### src/rtl/mips_pkg.sv
// Shared definitions for the MIPS multicycle controller and related decoders.
// Contents: opcode and ALU code constants, FSM state encoding, mux select
// encodings, ALU-decoder request class, and opcode classification helpers.
package mips_pkg;

  // Opcodes (instruction [31:26])
  localparam logic [5:0] OP_RTYPE = 6'b000000;
  localparam logic [5:0] OP_J     = 6'b000010;
  localparam logic [5:0] OP_BEQ   = 6'b000100;
  localparam logic [5:0] OP_BNE   = 6'b000101;
  localparam logic [5:0] OP_ADDI  = 6'b001000;
  localparam logic [5:0] OP_ADDIU = 6'b001001;
  localparam logic [5:0] OP_SLTI  = 6'b001010;
  localparam logic [5:0] OP_SLTIU = 6'b001011;
  localparam logic [5:0] OP_ANDI  = 6'b001100;
  localparam logic [5:0] OP_ORI   = 6'b001101;
  localparam logic [5:0] OP_XORI  = 6'b001110;
  localparam logic [5:0] OP_LUI   = 6'b001111;
  localparam logic [5:0] OP_LB    = 6'b100000;
  localparam logic [5:0] OP_LH    = 6'b100001;
  localparam logic [5:0] OP_LW    = 6'b100011;
  localparam logic [5:0] OP_LBU   = 6'b100100;
  localparam logic [5:0] OP_LHU   = 6'b100101;
  localparam logic [5:0] OP_LWU   = 6'b100111;
  localparam logic [5:0] OP_SB    = 6'b101000;
  localparam logic [5:0] OP_SH    = 6'b101001;
  localparam logic [5:0] OP_SW    = 6'b101011;
  localparam logic [5:0] OP_HALT  = 6'b111111;

  // Funct-style ALU codes
  localparam logic [5:0] ALU_ADD  = 6'b100000;
  localparam logic [5:0] ALU_ADDU = 6'b100001;
  localparam logic [5:0] ALU_SUB  = 6'b100010;
  localparam logic [5:0] ALU_AND  = 6'b100100;
  localparam logic [5:0] ALU_OR   = 6'b100101;
  localparam logic [5:0] ALU_XOR  = 6'b100110;
  localparam logic [5:0] ALU_SLT  = 6'b101010;
  localparam logic [5:0] ALU_SLTU = 6'b101011;
  localparam logic [5:0] ALU_LUI  = 6'b001111;

  // FSM state encoding
  localparam logic [3:0] S_RST     = 4'd0;
  localparam logic [3:0] S_FETCH   = 4'd1;
  localparam logic [3:0] S_DECODE  = 4'd2;
  localparam logic [3:0] S_MEM_ADR = 4'd3;
  localparam logic [3:0] S_MEM_RD  = 4'd4;
  localparam logic [3:0] S_MEM_WB  = 4'd5;
  localparam logic [3:0] S_MEM_WR  = 4'd6;
  localparam logic [3:0] S_R_EXEC  = 4'd7;
  localparam logic [3:0] S_I_EXEC  = 4'd8;
  localparam logic [3:0] S_ALU_WB  = 4'd9;
  localparam logic [3:0] S_BRANCH  = 4'd10;
  localparam logic [3:0] S_JUMP    = 4'd11;
  localparam logic [3:0] S_HALT    = 4'd12;
  localparam logic [3:0] S_FAULT   = 4'd13;

  // alu_src_b select
  localparam logic [1:0] SRCB_REGB  = 2'b00;
  localparam logic [1:0] SRCB_FOUR  = 2'b01;
  localparam logic [1:0] SRCB_IMM   = 2'b10;
  localparam logic [1:0] SRCB_IMMSH = 2'b11;

  // pc_src select
  localparam logic [1:0] PCSRC_ALU    = 2'b00;
  localparam logic [1:0] PCSRC_ALUOUT = 2'b01;
  localparam logic [1:0] PCSRC_JUMP   = 2'b10;

  // What the ALU is being asked to do this cycle
  typedef enum logic [2:0] {
    ALU_CLS_NONE,
    ALU_CLS_ADD,
    ALU_CLS_FUNCT,
    ALU_CLS_IMM,
    ALU_CLS_SUB
  } alu_class_t;

  function automatic logic is_store(input logic [5:0] op);
    return (op == OP_SB) || (op == OP_SH) || (op == OP_SW);
  endfunction

  // DECODE dispatch target; unknown opcodes land in S_FAULT
  function automatic logic [3:0] dispatch_state(input logic [5:0] op);
    logic [3:0] nxt;
    case (op)
      OP_RTYPE:                                   nxt = S_R_EXEC;
      OP_LB, OP_LBU, OP_LH, OP_LHU, OP_LW, OP_LWU,
      OP_SB, OP_SH, OP_SW:                        nxt = S_MEM_ADR;
      OP_ADDI, OP_ADDIU, OP_ANDI, OP_ORI, OP_XORI,
      OP_SLTI, OP_SLTIU, OP_LUI:                  nxt = S_I_EXEC;
      OP_BEQ, OP_BNE:                             nxt = S_BRANCH;
      OP_J:                                       nxt = S_JUMP;
      OP_HALT:                                    nxt = S_HALT;
      default:                                    nxt = S_FAULT;
    endcase
    return nxt;
  endfunction

endpackage

### src/rtl/mc_alu_decoder.sv
// Combinational ALU control decoder.
// Ports: alu_class (request class from the sequencer), op/funct (current
// instruction fields) -> alu_control (funct-style ALU operation code).
module mc_alu_decoder
  import mips_pkg::*;
(
  input  alu_class_t  alu_class,
  input  logic [5:0]  op,
  input  logic [5:0]  funct,
  output logic [5:0]  alu_control
);

  always_comb begin
    alu_control = 6'b000000;
    case (alu_class)
      ALU_CLS_ADD:   alu_control = ALU_ADD;
      ALU_CLS_SUB:   alu_control = ALU_SUB;
      ALU_CLS_FUNCT: alu_control = funct;
      ALU_CLS_IMM: begin
        case (op)
          OP_ADDI:  alu_control = ALU_ADD;
          OP_ADDIU: alu_control = ALU_ADDU;
          OP_ANDI:  alu_control = ALU_AND;
          OP_ORI:   alu_control = ALU_OR;
          OP_XORI:  alu_control = ALU_XOR;
          OP_SLTI:  alu_control = ALU_SLT;
          OP_SLTIU: alu_control = ALU_SLTU;
          OP_LUI:   alu_control = ALU_LUI;
          default:  alu_control = ALU_ADD;
        endcase
      end
      default:       alu_control = 6'b000000;
    endcase
  end

endmodule

### src/rtl/mips_multicycle_ctrl.sv
// Multicycle sequencer for the MIPS core.
// Inputs: clk, reset (async, active-high), op/funct from IR, ALU zero flag,
// mem_ready handshake. Outputs: datapath strobes/selects, current state,
// retired-instruction count and sticky halted/illegal_op/mem_timeout flags.
//
// state    | meaning
// RST      | post-reset idle, all strobes off
// FETCH    | read instruction at PC, PC+4 on ready
// DECODE   | compute branch target into ALUOut, dispatch
// MEM_ADR  | base + offset address for load/store
// MEM_RD   | data read, wait for ready
// MEM_WB   | load data into rt
// MEM_WR   | data write, wait for ready
// R_EXEC   | register-register ALU op
// I_EXEC   | register-immediate ALU op
// ALU_WB   | ALU result into rd (R-type) or rt (I-type)
// BRANCH   | compare, conditional PC load from ALUOut
// JUMP     | PC load from jump target
// HALT     | stopped by halt opcode
// FAULT    | illegal opcode or memory timeout
module mips_multicycle_ctrl
  import mips_pkg::*;
#(
  parameter int CNT_W   = 32,
  parameter int TIMEOUT = 255
) (
  input  logic             clk,
  input  logic             reset,
  input  logic [5:0]       op,
  input  logic [5:0]       funct,
  input  logic             zero,
  input  logic             mem_ready,
  output logic             iord,
  output logic             mem_read,
  output logic             mem_write,
  output logic             ir_write,
  output logic             pc_en,
  output logic             reg_dst,
  output logic             mem_to_reg,
  output logic             reg_write,
  output logic             alu_src_a,
  output logic [1:0]       alu_src_b,
  output logic [5:0]       alu_control,
  output logic [1:0]       pc_src,
  output logic [3:0]       state,
  output logic [CNT_W-1:0] instr_count,
  output logic             halted,
  output logic             illegal_op,
  output logic             mem_timeout
);

  // Counter only needs to reach TIMEOUT-1: the TIMEOUT-th idle cycle is the
  // one that still has the final chance to see mem_ready.
  localparam int WAIT_W = (TIMEOUT < 2) ? 1 : $clog2(TIMEOUT);
  localparam logic [WAIT_W-1:0] WAIT_LIMIT = WAIT_W'(TIMEOUT - 1);
  localparam bit TIMEOUT_EN = (TIMEOUT != 0);

  logic [3:0]        next_state;
  logic [WAIT_W-1:0] wait_cnt;
  logic              wait_state;
  logic              wait_expired;
  logic              timeout_hit;
  logic              illegal_hit;
  logic              retire;
  alu_class_t        alu_class;

  assign wait_state   = (state == S_FETCH) || (state == S_MEM_RD) || (state == S_MEM_WR);
  assign wait_expired = TIMEOUT_EN && !mem_ready && (wait_cnt == WAIT_LIMIT);

  always_comb begin
    next_state  = state;
    timeout_hit = 1'b0;
    illegal_hit = 1'b0;
    case (state)
      S_RST:     next_state = S_FETCH;
      S_FETCH: begin
        if (mem_ready)         next_state = S_DECODE;
        else if (wait_expired) begin
          next_state  = S_FAULT;
          timeout_hit = 1'b1;
        end
      end
      S_DECODE: begin
        next_state  = dispatch_state(op);
        illegal_hit = (next_state == S_FAULT);
      end
      S_MEM_ADR: next_state = is_store(op) ? S_MEM_WR : S_MEM_RD;
      S_MEM_RD: begin
        if (mem_ready)         next_state = S_MEM_WB;
        else if (wait_expired) begin
          next_state  = S_FAULT;
          timeout_hit = 1'b1;
        end
      end
      S_MEM_WB:  next_state = S_FETCH;
      S_MEM_WR: begin
        if (mem_ready)         next_state = S_FETCH;
        else if (wait_expired) begin
          next_state  = S_FAULT;
          timeout_hit = 1'b1;
        end
      end
      S_R_EXEC:  next_state = S_ALU_WB;
      S_I_EXEC:  next_state = S_ALU_WB;
      S_ALU_WB:  next_state = S_FETCH;
      S_BRANCH:  next_state = S_FETCH;
      S_JUMP:    next_state = S_FETCH;
      S_HALT:    next_state = S_HALT;
      S_FAULT:   next_state = S_FAULT;
      default:   next_state = S_FAULT;
    endcase
  end

  // The FETCH after RST is the first fetch, not a retirement.
  assign retire = ((next_state == S_FETCH) && (state != S_FETCH) && (state != S_RST)) ||
                  ((next_state == S_HALT) && (state != S_HALT));

  always_ff @(posedge clk or posedge reset) begin
    if (reset) begin
      state       <= S_RST;
      wait_cnt    <= '0;
      instr_count <= '0;
      halted      <= 1'b0;
      illegal_op  <= 1'b0;
      mem_timeout <= 1'b0;
    end else begin
      state <= next_state;
      if (wait_state && !mem_ready && (next_state == state))
        wait_cnt <= wait_cnt + 1'b1;
      else
        wait_cnt <= '0;
      if (retire)
        instr_count <= instr_count + CNT_W'(1);
      if (next_state == S_HALT) halted <= 1'b1;
      if (illegal_hit)          illegal_op <= 1'b1;
      if (timeout_hit)          mem_timeout <= 1'b1;
    end
  end

  always_comb begin
    iord       = 1'b0;
    mem_read   = 1'b0;
    mem_write  = 1'b0;
    ir_write   = 1'b0;
    pc_en      = 1'b0;
    reg_dst    = 1'b0;
    mem_to_reg = 1'b0;
    reg_write  = 1'b0;
    alu_src_a  = 1'b0;
    alu_src_b  = SRCB_REGB;
    pc_src     = PCSRC_ALU;
    alu_class  = ALU_CLS_NONE;
    case (state)
      S_FETCH: begin
        mem_read  = 1'b1;
        alu_src_b = SRCB_FOUR;
        alu_class = ALU_CLS_ADD;
        ir_write  = mem_ready;
        pc_en     = mem_ready;
      end
      S_DECODE: begin
        alu_src_b = SRCB_IMMSH;
        alu_class = ALU_CLS_ADD;
      end
      S_MEM_ADR: begin
        alu_src_a = 1'b1;
        alu_src_b = SRCB_IMM;
        alu_class = ALU_CLS_ADD;
      end
      S_MEM_RD: begin
        iord     = 1'b1;
        mem_read = 1'b1;
      end
      S_MEM_WB: begin
        reg_write  = 1'b1;
        mem_to_reg = 1'b1;
      end
      S_MEM_WR: begin
        iord      = 1'b1;
        mem_write = 1'b1;
      end
      S_R_EXEC: begin
        alu_src_a = 1'b1;
        alu_class = ALU_CLS_FUNCT;
      end
      S_I_EXEC: begin
        alu_src_a = 1'b1;
        alu_src_b = SRCB_IMM;
        alu_class = ALU_CLS_IMM;
      end
      S_ALU_WB: begin
        reg_write = 1'b1;
        reg_dst   = (op == OP_RTYPE);
      end
      S_BRANCH: begin
        alu_src_a = 1'b1;
        alu_class = ALU_CLS_SUB;
        pc_src    = PCSRC_ALUOUT;
        pc_en     = (op == OP_BNE) ? ~zero : zero;
      end
      S_JUMP: begin
        pc_src = PCSRC_JUMP;
        pc_en  = 1'b1;
      end
      default: ;
    endcase
  end

  mc_alu_decoder u_alu_decoder (
    .alu_class   (alu_class),
    .op          (op),
    .funct       (funct),
    .alu_control (alu_control)
  );

endmodule

### config.mk
export PLATFORM = ihp-sg13g2
export DESIGN_NAME = mips_multicycle_ctrl
export DESIGN_NICKNAME = d
export VERILOG_FILES = /design/src/rtl/mips_pkg.sv /design/src/rtl/mc_alu_decoder.sv /design/src/rtl/mips_multicycle_ctrl.sv
export SDC_FILE = /design/constraint.sdc
export NUM_CORES = 1
export LEC_CHECK = 0
export ABC_AREA = 1
export BUFFER_PORTS_ARGS = -buffer_cell sg13g2_buf_2
export CORE_MARGIN = 18
export CORE_UTILIZATION = 35
export CTS_CLUSTER_DIAMETER = 50
export DETAILED_ROUTE_END_ITERATION = 10
export PLACE_DENSITY = 0.68
export SLEW_MARGIN = 20
export SYNTH_ARGS = -nofsm -noshare
export SYNTH_HDL_FRONTEND = slang
export SYNTH_SLANG_ARGS = --single-unit
### constraint.sdc
create_clock -name clk -period 1.5 [get_ports clk]
set_clock_uncertainty 0.15 [all_clocks]
set_input_delay 0.15 -clock clk [delete_from_list [all_inputs] [get_ports clk]]
set_output_delay 0.15 -clock clk [all_outputs]
set_load 0.005 [all_outputs]
==> impl_results.md, run 1 <==
- Run status: finished with violations
- Failing checks: setup timing
- Dpl hpwl: slightly below 9000 um
- Int Pwr: approximately 1.9 mW
- Leading area contributor after synthesis: dfrbpq_1
- Initial Util: between 30% and 40%
- Vias in the first global route: 2898
- TritonCTS clock tree: built
- Logic pwr share: 3.0%
- Hold Path Class: input pin to async pin
- Rows: 31
- Synth cell types: 29
- Detailed Route WL: ~11000 um
- Final setup viols: 32
- Num tapcells: 0
- Chip width: roughly 150 um
- Gr ovfl total: 0
- Share of layout cells above drive strength 1: 33.3%
- Clk network pwr share: about a quarter
- Final #Nets: between 500 and 600
- Register bit total from synthesis: between 40 and 50
- Worst-Skew Late Latency: around 0.24 ns
- Pwr Density: around 310 mW/mm2
- Fmax: roughly 0.6 GHz
- Seq/Total Area, Yosys: 47.2%
- Final WS setup: -0.143 ns
- Ports: 74
- Fin util: about half
- CP Launch Type: flip-flop
- Initial antenna violation count: 0
- Final number of max-transition violations: 0
- CP Capture Type: flip-flop
- Crit path DAT: approximately 1.6 ns
- Clock root cell: buf_4
- Synth top area cells: dfrbpq_1 47%, nand2_1 10%, nor2_1 7.6%
- Max Cap Violations: 0
- Avg Vias per Cell: 5.05
- Crit share post-route: 110%
- Max-fanout violation count: 0
- Area of the die: ~0.024 mm2
- Largest net degree at the start of global routing: 9
- Count of clock tree sinks: 47
- Sw Ratio: 14.5%
- CP max FO: 4
- Area Growth Syn to Fin: 45.4%
- Synth Flop Type: dfrbpq_1
- Final hold violation count: 0
- CP Class: flip-flop to flip-flop
- GPL Wtd Cong: 0.464
- Core Footprint: around 0.014 mm2
- Place WS: -0.244 ns
- Slew @ Worst Pin: 0.239 ns
- Placed Cells incl. Taps: about 530
- PortBufs: 73
- Switching power: around 0.32 mW
- Synth Net Count: roughly 370
- WL/cell: slightly below 20 um
- Number of H-tree levels: 3
- Yosys top cell area share: ~47%
- Antenna Nets Post-Route: 0
- DR iter-0 viols: around 120
- Final min period: around 1.6 ns
- Post-Syn Area: just under 0.005 mm2
- Reg power frac: 72.7%
- Relative slew margins: approximately 90%
- Final non-filler cell total: 576
- Residual DRC count: 0
- Cell leakage power: about 460 nW
- Global-route wire length before repair: ~18000 um
- Avg Cell Area, Syn: 13.9 um2
- Max clock buf depth: 2
- Total number of vias: 2909
- Number of synthesis warnings: 1
- Cts bufs inserted: 9
- DRT Pass-1 Iters: 4
- Reg clk slew, reported paths: 0.05 ns
- Post-Synthesis Cells: 350
- GRT Overall Usage: 6.43%
- Die span in y: between 150 and 200 um
- Max IR drop VDD: slightly above 0.005 V
- RSZ-0062 raised after global routing: yes
- CP Data Required Time: around 1.5 ns
- Diode count: 0
[power groups by stage]
stage | combinational [mW] | clock, mW | sequential [mW]
floorplan | 0.0266 | 0 | 1.65
global placement | 0.0646 | 0 | 1.64
detailed placement | 0.0663 | 0 | 1.64
CTS | 0.0669 | 0.565 | 1.62
global route | 0.0746 | 0.612 | 1.62
finish | 0.0670 | 0.543 | 1.62
[logic make-up (layout without fill, tap and decap cells)]
family,Yosys count,after routing,synth area share (%)
buffers and inverters,60,286,7.47
XOR/XNOR,22,22,6.54
AO/OA/AOI/OAI,25,25,4.76
AND/OR/NAND/NOR,196,196,34.1
flip-flops,47,47,47.2
[metrics by stage]
step,total power [mW],hold WS (ns),cell area [um2],setup TNS [ns]
2_1_floorplan,1.67,0.117,4940,-0.128
3_3_place_gp,1.71,0.123,6400,-6.48
3_5_place_dp,1.71,0.123,6400,-6.07
4_1_cts,2.25,0.106,6920,-2.30
5_1_grt,2.31,0.112,7090,-7.46
6_report,2.23,0.0921,7090,-3.09
[layout make-up]
type	instances	area [um2]
flip-flops and latches	47	2320
multi-input cells	243	2430
repair buffers	214	1830
clock inverters	1	5.44
inverters	57	336
fillers	815	6690
clock buffers	14	167
[Yosys cell counts, types with 7 or more instances]
cell and count:
o21ai_1 11, dfrbpq_1 47, nor2_1 51, nand2_1 67, nor2b_1 11, nor2_2 7
nand2_2 7, inv_1 51, nand3_1 17, nor3_1 14, a21oi_1 12, xnor2_1 16
[critical path: stages (launching register included)]
cell and delay [ns]:
dfrbpq_1 0.19, nand2_1 0.06, nor2_1 0.07, nand3_1 0.09
nor2_2 0.11, nand3_1 0.16, nor4_2 0.13, nand3_1 0.18
nor2_2 0.11, nand2_2 0.10, buf_2 0.10, and2_1 0.07
[what timing repair did]
action / CTS / global route
endpoints found under the setup margin: 41 / 46
pin swaps: 18 / 11
setup buffers: 27 / 8
gates resized for setup: 31 / 32
hold buffers: 0 / 0
[registers in the layout (all words and copies together) (netlist names)]
register	count
halted	1
illegal_op	1
instr_count	32
mem_timeout	1
state	4
wait_cnt	8
[cell usage in the layout, fill, tap and decap left out, types with 7 or more instances in the layout]
cell type	netlist	final
buf_1	1	130
buf_2	1	81
inv_1	51	48
nand2_1	67	46
dfrbpq_1	47	35
nor2_1	51	32
nand2_2	7	28
nor2_2	7	26
nand3_1	17	17
xnor2_1	16	16
dfrbpq_2	0	12
o21ai_1	11	11
buf_4	0	11
nor3_1	14	10
nor2b_1	11	9
inv_2	5	8
a21oi_1	12	8
nor3_2	3	7
[final timing paths]
kind | from | end | slack (ns) | cells after the start
max | instr_count[8]$_DFFE_PP0P_ | instr_count[21]$_DFFE_PP0P_ | -0.14 | 11
min | reset | instr_count[9]$_DFFE_PP0P_ | 0.09 | 2
max reg2reg | instr_count[8]$_DFFE_PP0P_ | instr_count[21]$_DFFE_PP0P_ | -0.14 | 11
min reg2reg | illegal_op$_DFFE_PP0P_ | illegal_op$_DFFE_PP0P_ | 0.13 | 2
max in group asynchronous | reset | instr_count[22]$_DFFE_PP0P_ | 0.67 | 4
min in group clk | illegal_op$_DFFE_PP0P_ | illegal_op$_DFFE_PP0P_ | 0.13 | 2
[layer usage]
layer	up-vias	routed length (um)	track usage (%)
Metal3	68	3860	8.31
Metal1	1581	-	-
Metal2	1260	6910	18.7
Metal4	0	399	0.0194
Metal5	-	0	0
Power figures use the tool's default switching activity.
==> run 2: changes to the inputs <==
--- a/config.mk
+++ b/config.mk
@@ -6,12 +6,12 @@
 export NUM_CORES = 1
 export LEC_CHECK = 0
 export ABC_AREA = 1
-export BUFFER_PORTS_ARGS = -buffer_cell sg13g2_buf_2
 export CORE_MARGIN = 18
 export CORE_UTILIZATION = 35
 export CTS_CLUSTER_DIAMETER = 50
 export DETAILED_ROUTE_END_ITERATION = 10
-export PLACE_DENSITY = 0.68
+export DONT_BUFFER_PORTS = 1
+export PLACE_DENSITY = 0.62
 export SLEW_MARGIN = 20
 export SYNTH_ARGS = -nofsm -noshare
 export SYNTH_HDL_FRONTEND = slang
==> run 2 against run 1 <==
  * The run still ends with setup timing unresolved
  * Total power fell by 0.57%
  * Critical endpoint is now instr_count[20]$_DFFE_PP0P_
  * Global-route usage fell by 0.45 points
  * Largest power group unchanged
  * Highest routed layer unchanged
  * Via count fell by 10%
  * Critical path depth rose by 1
  * Maximum frequency fell by 3.8%
  * First-iteration DRC count rose by 10%
  * Sequential power barely moved
  * Worst setup slack got worse by 0.066 ns
==> impl_results.md, run 2 (synthesis gave the netlist of run 1 again) <==
- Hold Path Class: input pin to async pin (unchanged)
- Die span in y: 154 um (unchanged)
- Final number of max-transition violations: 0 (unchanged)
- Chip width: 154 um (unchanged)
- Worst reg2reg path startpoint: state[3]$_DFF_PP0_ (was instr_count[8]$_DFFE_PP0P_)
- Number of H-tree levels: 3 (unchanged)
- Final min period: 1.71 ns (was 1.64 ns)
- FF-to-FF path depth: 12 (was 11)
- Core Footprint: 0.0138 mm2 (unchanged)
- Crit share post-route: 114% (was 110%)
- Global-route wire length before repair: 16300 um (was 17700 um)
- Relative slew margins: 90.1% (was 90.5%)
- Count of clock tree sinks: 47 (unchanged)
- Max IR drop VDD: 0.0103 V (was 0.00520 V)
- Commonest non-fill, non-tap cells in the layout: 129 x buf_1, 50 x inv_1, 44 x nand2_1, 36 x nor2_1, 33 x dfrbpq_1 (was 130 x buf_1, 81 x buf_2, 48 x inv_1, 46 x nand2_1, 35 x dfrbpq_1)
- Clock root cell: buf_4 (unchanged)
- Crit path depth: 12 (was 11)
- Ports: 74 (unchanged)
- CP Capture Type: flip-flop (unchanged)
- Slew @ Worst Pin: 0.248 ns (was 0.239 ns)
- Diode count: 0 (unchanged)
- Critical Path Source: state[3]$_DFF_PP0_ (was instr_count[8]$_DFFE_PP0P_)
- Area Growth Syn to Fin: 31.7% (was 45.4%)
- Worst path most repeated cell: nand2_2 (was nand3_1)
- TritonCTS clock tree: built (unchanged)
- Dpl hpwl: 8200 um (was 8650 um)
- Residual DRC count: 0 (unchanged)
- Largest regs: instr_count (32), wait_cnt (8), state (4) (unchanged)
- Total number of vias: 2618 (was 2909)
- Antenna Nets Post-Route: 0 (unchanged)
- Initial Util: 35.4% (unchanged)
- WP buf/inv: 2 (was 1)
- Area of the die: 0.0237 mm2 (unchanged)
- Final hold violation count: 0 (unchanged)
- Num tapcells: 0 (unchanged)
- WL/cell: 21.1 um (was 19.4 um)
- Final setup viols: 32 (unchanged)
- CP max FO: 8 (was 4)
- CP peak stage delay: 0.21 ns (was 0.19 ns)
- Last element of the critical path: instr_count[20]$_DFFE_PP0P_ (was instr_count[21]$_DFFE_PP0P_)
- Worst reg-to-reg setup slack: -0.21 ns (was -0.14 ns)
- WHS: 0.0535 ns (was 0.0921 ns)
- FF-to-FF End: instr_count[20]$_DFFE_PP0P_ (was instr_count[21]$_DFFE_PP0P_)
- GRT Overall Usage: 5.98% (was 6.43%)
- Max Cap Violations: 0 (unchanged)
- Largest net degree at the start of global routing: 9 (unchanged)
- CP top delay family: simple AND/OR/NAND/NOR gates (unchanged)
- Final WS setup: -0.208 ns (was -0.143 ns)
- RSZ-0062 raised after global routing: yes (unchanged)
- Run status: finished with violations (unchanged)
- Most flops, register: instr_count (unchanged)
- DR iter-0 viols: 129 (was 117)
- CP Data Required Time: 1.46 ns (was 1.48 ns)
- CP Launch Type: flip-flop (unchanged)
- Fmax: 0.585 GHz (was 0.609 GHz)
- Cts bufs inserted: 9 (unchanged)
- Critical path, cell by cell: nor2_2 > nand2_2 > o21ai_1 > nand2_2 > nand3_1 > nor2_1 > nand2_1 > nor2b_2 > inv_4 > buf_1 > and3_1 > xor2_1 (was nand2_1 > nor2_1 > nand3_1 > nor2_2 > nand3_1 > nor4_2 > nand3_1 > nor2_2 > nand2_2 > buf_2 > and2_1)
- Detailed Route WL: 10700 um (was 11200 um)
- Most common cell after layout, fill and taps aside: buf_1 (unchanged)
- Final #Nets: 516 (was 588)
- Max-fanout violation count: 0 (unchanged)
- Slowest stage cell on the critical path: dfrbpq_2 (was dfrbpq_1)
- Cell leakage power: 485 nW (was 456 nW)
- Rows: 31 (unchanged)
- Failing checks: setup timing (unchanged)
- GPL Wtd Cong: 0.455 (was 0.464)
- Max clock buf depth: 2 (unchanged)
- Reg clk slew, reported paths: 0.05 ns (about the same)
- Max FFs per register: 32 (unchanged)
- Share of layout cells above drive strength 1: 23.4% (was 33.3%)
- Fin util: 46.6% (was 51.5%)
- Initial antenna violation count: 0 (unchanged)
- Fill cells: 856 (was 815)
- CP Class: flip-flop to flip-flop (unchanged)
- Crit path DAT: 1.67 ns (was 1.62 ns)
- Vias in the first global route: 2580 (was 2898)
- Pwr Density: 345 mW/mm2 (was 315 mW/mm2)
- Worst-Skew Late Latency: 0.23 ns (was 0.24 ns)
- DRT Pass-1 Iters: 4 (unchanged)
- Gr ovfl total: 0 (unchanged)
- PortBufs: 0 (was 73)
- Avg Vias per Cell: 5.18 (was 5.05)
## run 2: changes by cell type in the layout (fill, tap and decap cells not counted), sizes merged
cell         delta
buf            -73
dlygate4sd3     +2
## run 2: metrics by stage
stage / total power, mW / setup TNS [ns] / std cells / setup slack [ns] / cell area [um2]
3_5_place_dp: 1.69 / -3.53 / 464 / -0.178 / 5790
2_1_floorplan: 1.67 / -0.128 / 350 / -0.0566 / 4940
4_1_cts: 2.24 / -4.57 / 498 / -0.179 / 6190
5_1_grt: 2.30 / -7.94 / 505 / -0.297 / 6430
3_3_place_gp: 1.69 / -3.64 / 464 / -0.175 / 5790
6_report: 2.22 / -4.97 / 505 / -0.208 / 6430
## run 2: area by class of cell
type	instances	area, um2	area share (%)
Sequential cell	47	2330	36.2
Timing Repair Buffer	142	1160	18.1
Multi-Input combinational cell	243	2420	37.7
Clock inverter	1	5.44	0.0847
Clock buffer	15	174	2.71
Inverter	57	336	5.22
## run 2: how the worst min path moves through the flow
| stage | start | to | slack [ns] | cells past startpoint |
|---|---|---|---|---|
| 2_1_floorplan | halted$_DFFE_PP0P_ | halted$_DFFE_PP0P_ | 0.12 | 2 |
| 3_3_place_gp | illegal_op$_DFFE_PP0P_ | illegal_op$_DFFE_PP0P_ | 0.15 | 2 |
| 3_5_place_dp | mem_timeout$_DFFE_PP0P_ | mem_timeout$_DFFE_PP0P_ | 0.16 | 2 |
| 4_1_cts | reset | instr_count[3]$_DFFE_PP0P_ | 0.05 | 1 |
| 5_1_grt | reset | instr_count[3]$_DFFE_PP0P_ | 0.05 | 1 |
| 6_report | reset | instr_count[3]$_DFFE_PP0P_ | 0.05 | 1 |
## run 2: layer usage
metal	global-route usage, %	vias to the layer above	wire length (um)
Metal1	-	1440	-
Metal2	16.9	1142	6690
Metal3	8.12	36	3800
Metal4	0	0	173
Metal5	0	-	0
## run 2: what timing repair did
action | in CTS | in global routing
pin swaps | 15 | 28
setup endpoints to repair | 32 | 47
setup buffers | 16 | 11
hold buffers | 2 | 0
hold endpoints to repair | 1 | 0
resized for setup | 17 | 44
## run 2: worst register-to-register path, stage by stage (launching register included)
cell,delay (ns)
dfrbpq_2,0.21
nor2_2,0.15
nand2_2,0.11
o21ai_1,0.13
nand2_2,0.09
nand3_1,0.09
nor2_1,0.05
nand2_1,0.04
nor2b_2,0.20
inv_4,0.10
buf_1,0.09
and3_1,0.08
xor2_1,0.10
## run 2: report_power, final
| group | internal (mW) | switching, mW |
|---|---|---|
| combinational | 0.0191 | 0.0318 |
| clock | 0.267 | 0.278 |
| sequential | 1.62 | 0 |
==> run 3: changes to the inputs <==
--- a/config.mk
+++ b/config.mk
@@ -6,7 +6,8 @@
 export NUM_CORES = 1
 export LEC_CHECK = 0
 export ABC_AREA = 1
-export CORE_MARGIN = 18
+export CORE_ASPECT_RATIO = 1.75
+export CORE_MARGIN = 20
 export CORE_UTILIZATION = 35
 export CTS_CLUSTER_DIAMETER = 50
 export DETAILED_ROUTE_END_ITERATION = 10
==> run 3 against run 2 <==
  * Sequential power about the same
  * Non-clock buffer count down 3
  * Total power is 11% higher
  * Flip-flop and latch count unchanged
  * Critical path depth is the same
  * Via count shrank 0.88%
  * Final area up 0.42%
  * Hold slack got worse by 0.023 ns
  * Utilization up 1.4 points
  * Sequential share of layout area is 0.24 points lower
  * The flow still finishes with violations (setup timing)
  * First-iteration DRC count down 11%
==> impl_results.md, run 3 (synthesis gave the netlist of run 1 again) <==
- Post-route design area: 0.00645 mm2 (was 0.00643 mm2)
- Max IR drop VDD: 0.00332 V (was 0.0103 V)
- Reg clk slew, reported paths: 0.03 ns (was 0.05 ns)
- Number of H-tree levels: 3 (unchanged)
- Rows: 40 (was 31)
- Run status: finished with violations (unchanged)
- Hold Path Class: input pin to async pin (unchanged)
- Final min period: 1.66 ns (was 1.71 ns)
- Max Cap Violations: 0 (unchanged)
- Diode count: 0 (unchanged)
- Dpl hpwl: 8940 um (was 8200 um)
- Count of clock tree sinks: 47 (unchanged)
- Num tapcells: 0 (unchanged)
- DR iter-0 viols: 115 (was 129)
- CP max FO: 6 (was 8)
- Pwr Density: 383 mW/mm2 (was 345 mW/mm2)
- Setup TNS: -3.74 ns (was -4.97 ns)
- Area Growth Syn to Fin: 32.2% (was 31.7%)
- Ports: 74 (unchanged)
- CP Data Required Time: 1.41 ns (was 1.46 ns)
- Area of the die: 0.0254 mm2 (was 0.0237 mm2)
- WL/cell: 21.9 um (was 21.1 um)
- Final hold violation count: 0 (unchanged)
- GPL Wtd Cong: 0.599 (was 0.455)
- Worst path most repeated cell: nand2_2 (unchanged)
- Fmax: 0.601 GHz (was 0.585 GHz)
- Die span in y: 196 um (was 154 um)
- Cell leakage power: 458 nW (was 485 nW)
- Area after DPL: 0.00576 mm2 (was 0.00579 mm2)
- PortBufs: 0 (unchanged)
- Final #Nets: 513 (was 516)
- Worst-Skew Late Latency: 0.17 ns (was 0.23 ns)
- RSZ-0062 raised after global routing: yes (unchanged)
- Cts hold-fix bufs: 0 (was 2)
- Gr ovfl total: 0 (unchanged)
- Max-fanout violation count: 0 (unchanged)
- Clock root cell: buf_8 (was buf_4)
- Failing checks: setup timing (unchanged)
- Largest regs: instr_count (32), wait_cnt (8), state (4) (unchanged)
- Fill cells: 865 (was 856)
- CP Class: flip-flop to flip-flop (unchanged)
- Slew @ Worst Pin: 0.284 ns (was 0.248 ns)
- Slowest stage cell on the critical path: dfrbpq_2 (unchanged)
- Most flops, register: instr_count (unchanged)
- Core Footprint: 0.0134 mm2 (was 0.0138 mm2)
- Final number of max-transition violations: 0 (unchanged)
- Total number of vias: 2595 (was 2618)
- Final WS setup: -0.163 ns (was -0.208 ns)
- Largest net degree at the start of global routing: 9 (unchanged)
- Antenna Nets Post-Route: 0 (unchanged)
- Relative slew margins: 88.7% (was 90.1%)
- Global-route wire length before repair: 17100 um (was 16300 um)
- Chip width: 129 um (was 154 um)
- CP Capture Type: flip-flop (unchanged)
- CP Launch Type: flip-flop (unchanged)
- Final setup viols: 32 (unchanged)
- Initial Util: 36.4% (was 35.4%)
- Crit path DAT: 1.57 ns (was 1.67 ns)
- Detailed Route WL: 11000 um (was 10700 um)
- Most common cell after layout, fill and taps aside: buf_1 (unchanged)
- Vias in the first global route: 2643 (was 2580)
- Residual DRC count: 0 (unchanged)
- Share of layout cells above drive strength 1: 22.5% (was 23.4%)
- Crit share post-route: 111% (was 114%)
- TritonCTS clock tree: built (unchanged)
- Max FFs per register: 32 (unchanged)
- CP peak stage delay: 0.22 ns (was 0.21 ns)
- Commonest non-fill, non-tap cells in the layout: 131 x buf_1, 48 x inv_1, 43 x nand2_1, 37 x nor2_1, 36 x dfrbpq_1 (was 129 x buf_1, 50 x inv_1, 44 x nand2_1, 36 x nor2_1, 33 x dfrbpq_1)
- Avg Vias per Cell: 5.17 (was 5.18)
- DRT Pass-1 Iters: 4 (unchanged)
- GRT Overall Usage: 6.15% (was 5.98%)
- Initial antenna violation count: 0 (unchanged)
- Cts bufs inserted: 9 (unchanged)
- Max clock buf depth: 2 (unchanged)
- Critical path, cell by cell: nor2_2 > nand2_2 > o21ai_1 > nand2_2 > nand3_1 > nand2_2 > nor3_2 > nor2b_2 > nor3_2 > buf_1 > nand4_1 > nand2_1 (was nor2_2 > nand2_2 > o21ai_1 > nand2_2 > nand3_1 > nor2_1 > nand2_1 > nor2b_2 > inv_4 > buf_1 > and3_1 > xor2_1)
==> run 3: cell count changes in the layout (fill, tap and decap cells not counted), moves of 2 or more <==
cell           change
buf_8              +8
buf_4              -7
buf_2              -4
dfrbpq_1           +3
dfrbpq_2           -3
buf_1              +2
dlygate4sd3_1      -2
inv_1              -2
inv_2              +2
==> run 3: final timing paths <==
path                       depth (start not counted)              startpoint                          end  slack, ns
hold reg to reg                                    2  illegal_op$_DFFE_PP0P_       illegal_op$_DFFE_PP0P_       0.15
setup reg to reg                                  12      state[2]$_DFF_PP0_  instr_count[31]$_DFFE_PP0P_      -0.16
min in group clk                                   4               mem_ready        wait_cnt[0]$_DFF_PP0_       0.07
hold / removal                                     1                   reset  instr_count[23]$_DFFE_PP0P_       0.03
max in group asynchronous                          3                   reset        wait_cnt[1]$_DFF_PP0_       0.73
setup / recovery                                  12      state[2]$_DFF_PP0_  instr_count[31]$_DFFE_PP0P_      -0.16
==> run 3: through the flow <==
stage / util (%) / power [mW] / hold slack [ns] / setup slack, ns / instances
2_1_floorplan: - / 1.67 / 0.117 / -0.0566 / 350
6_report: 48.1 / 2.47 / 0.0308 / -0.163 / 502
3_3_place_gp: 42.9 / 1.69 / 0.163 / -0.209 / 463
5_1_grt: 48.1 / 2.54 / 0.0155 / -0.289 / 502
3_5_place_dp: 42.9 / 1.69 / 0.164 / -0.203 / 463
4_1_cts: 47.0 / 2.49 / 0.0231 / -0.152 / 494
==> run 3: critical path, delay by kind of cell (launching register included) <==
kind            cells  cell delay (ns)
simple gates       10             0.94
flops               1             0.22
compound gates      1             0.13
buf+inv             1             0.12
==> run 3: power by group <==
part | internal, mW | switching, mW
clock | 0.488 | 0.309
combinational | 0.0138 | 0.0301
sequential | 1.63 | 0
total | 2.13 | 0.339
==> run 3: area by class of cell <==
type                       instances  area (um2)  share of cell area (%)
clock inverter                     1        5.44                  0.0843
timing repair buffer             139        1110                    17.3
inverter                          57         339                    5.26
sequential                        47        2320                    36.0
clock buffer                      15         256                    3.96
multi-input combinational        243        2420                    37.4
==> run 3: routing by layer <==
metal	global-route usage (%)	wire length, um	vias up
Metal1	-	-	1434
Metal2	16.2	6230	1118
Metal3	8.98	4440	43
Metal4	0.0356	331	0
Metal5	0	0	-
==> run 3: repair_timing <==
action,in CTS,in global routing
pin swaps,17,23
setup endpoints to repair,32,40
gates resized for setup,31,24
setup buffers,15,11
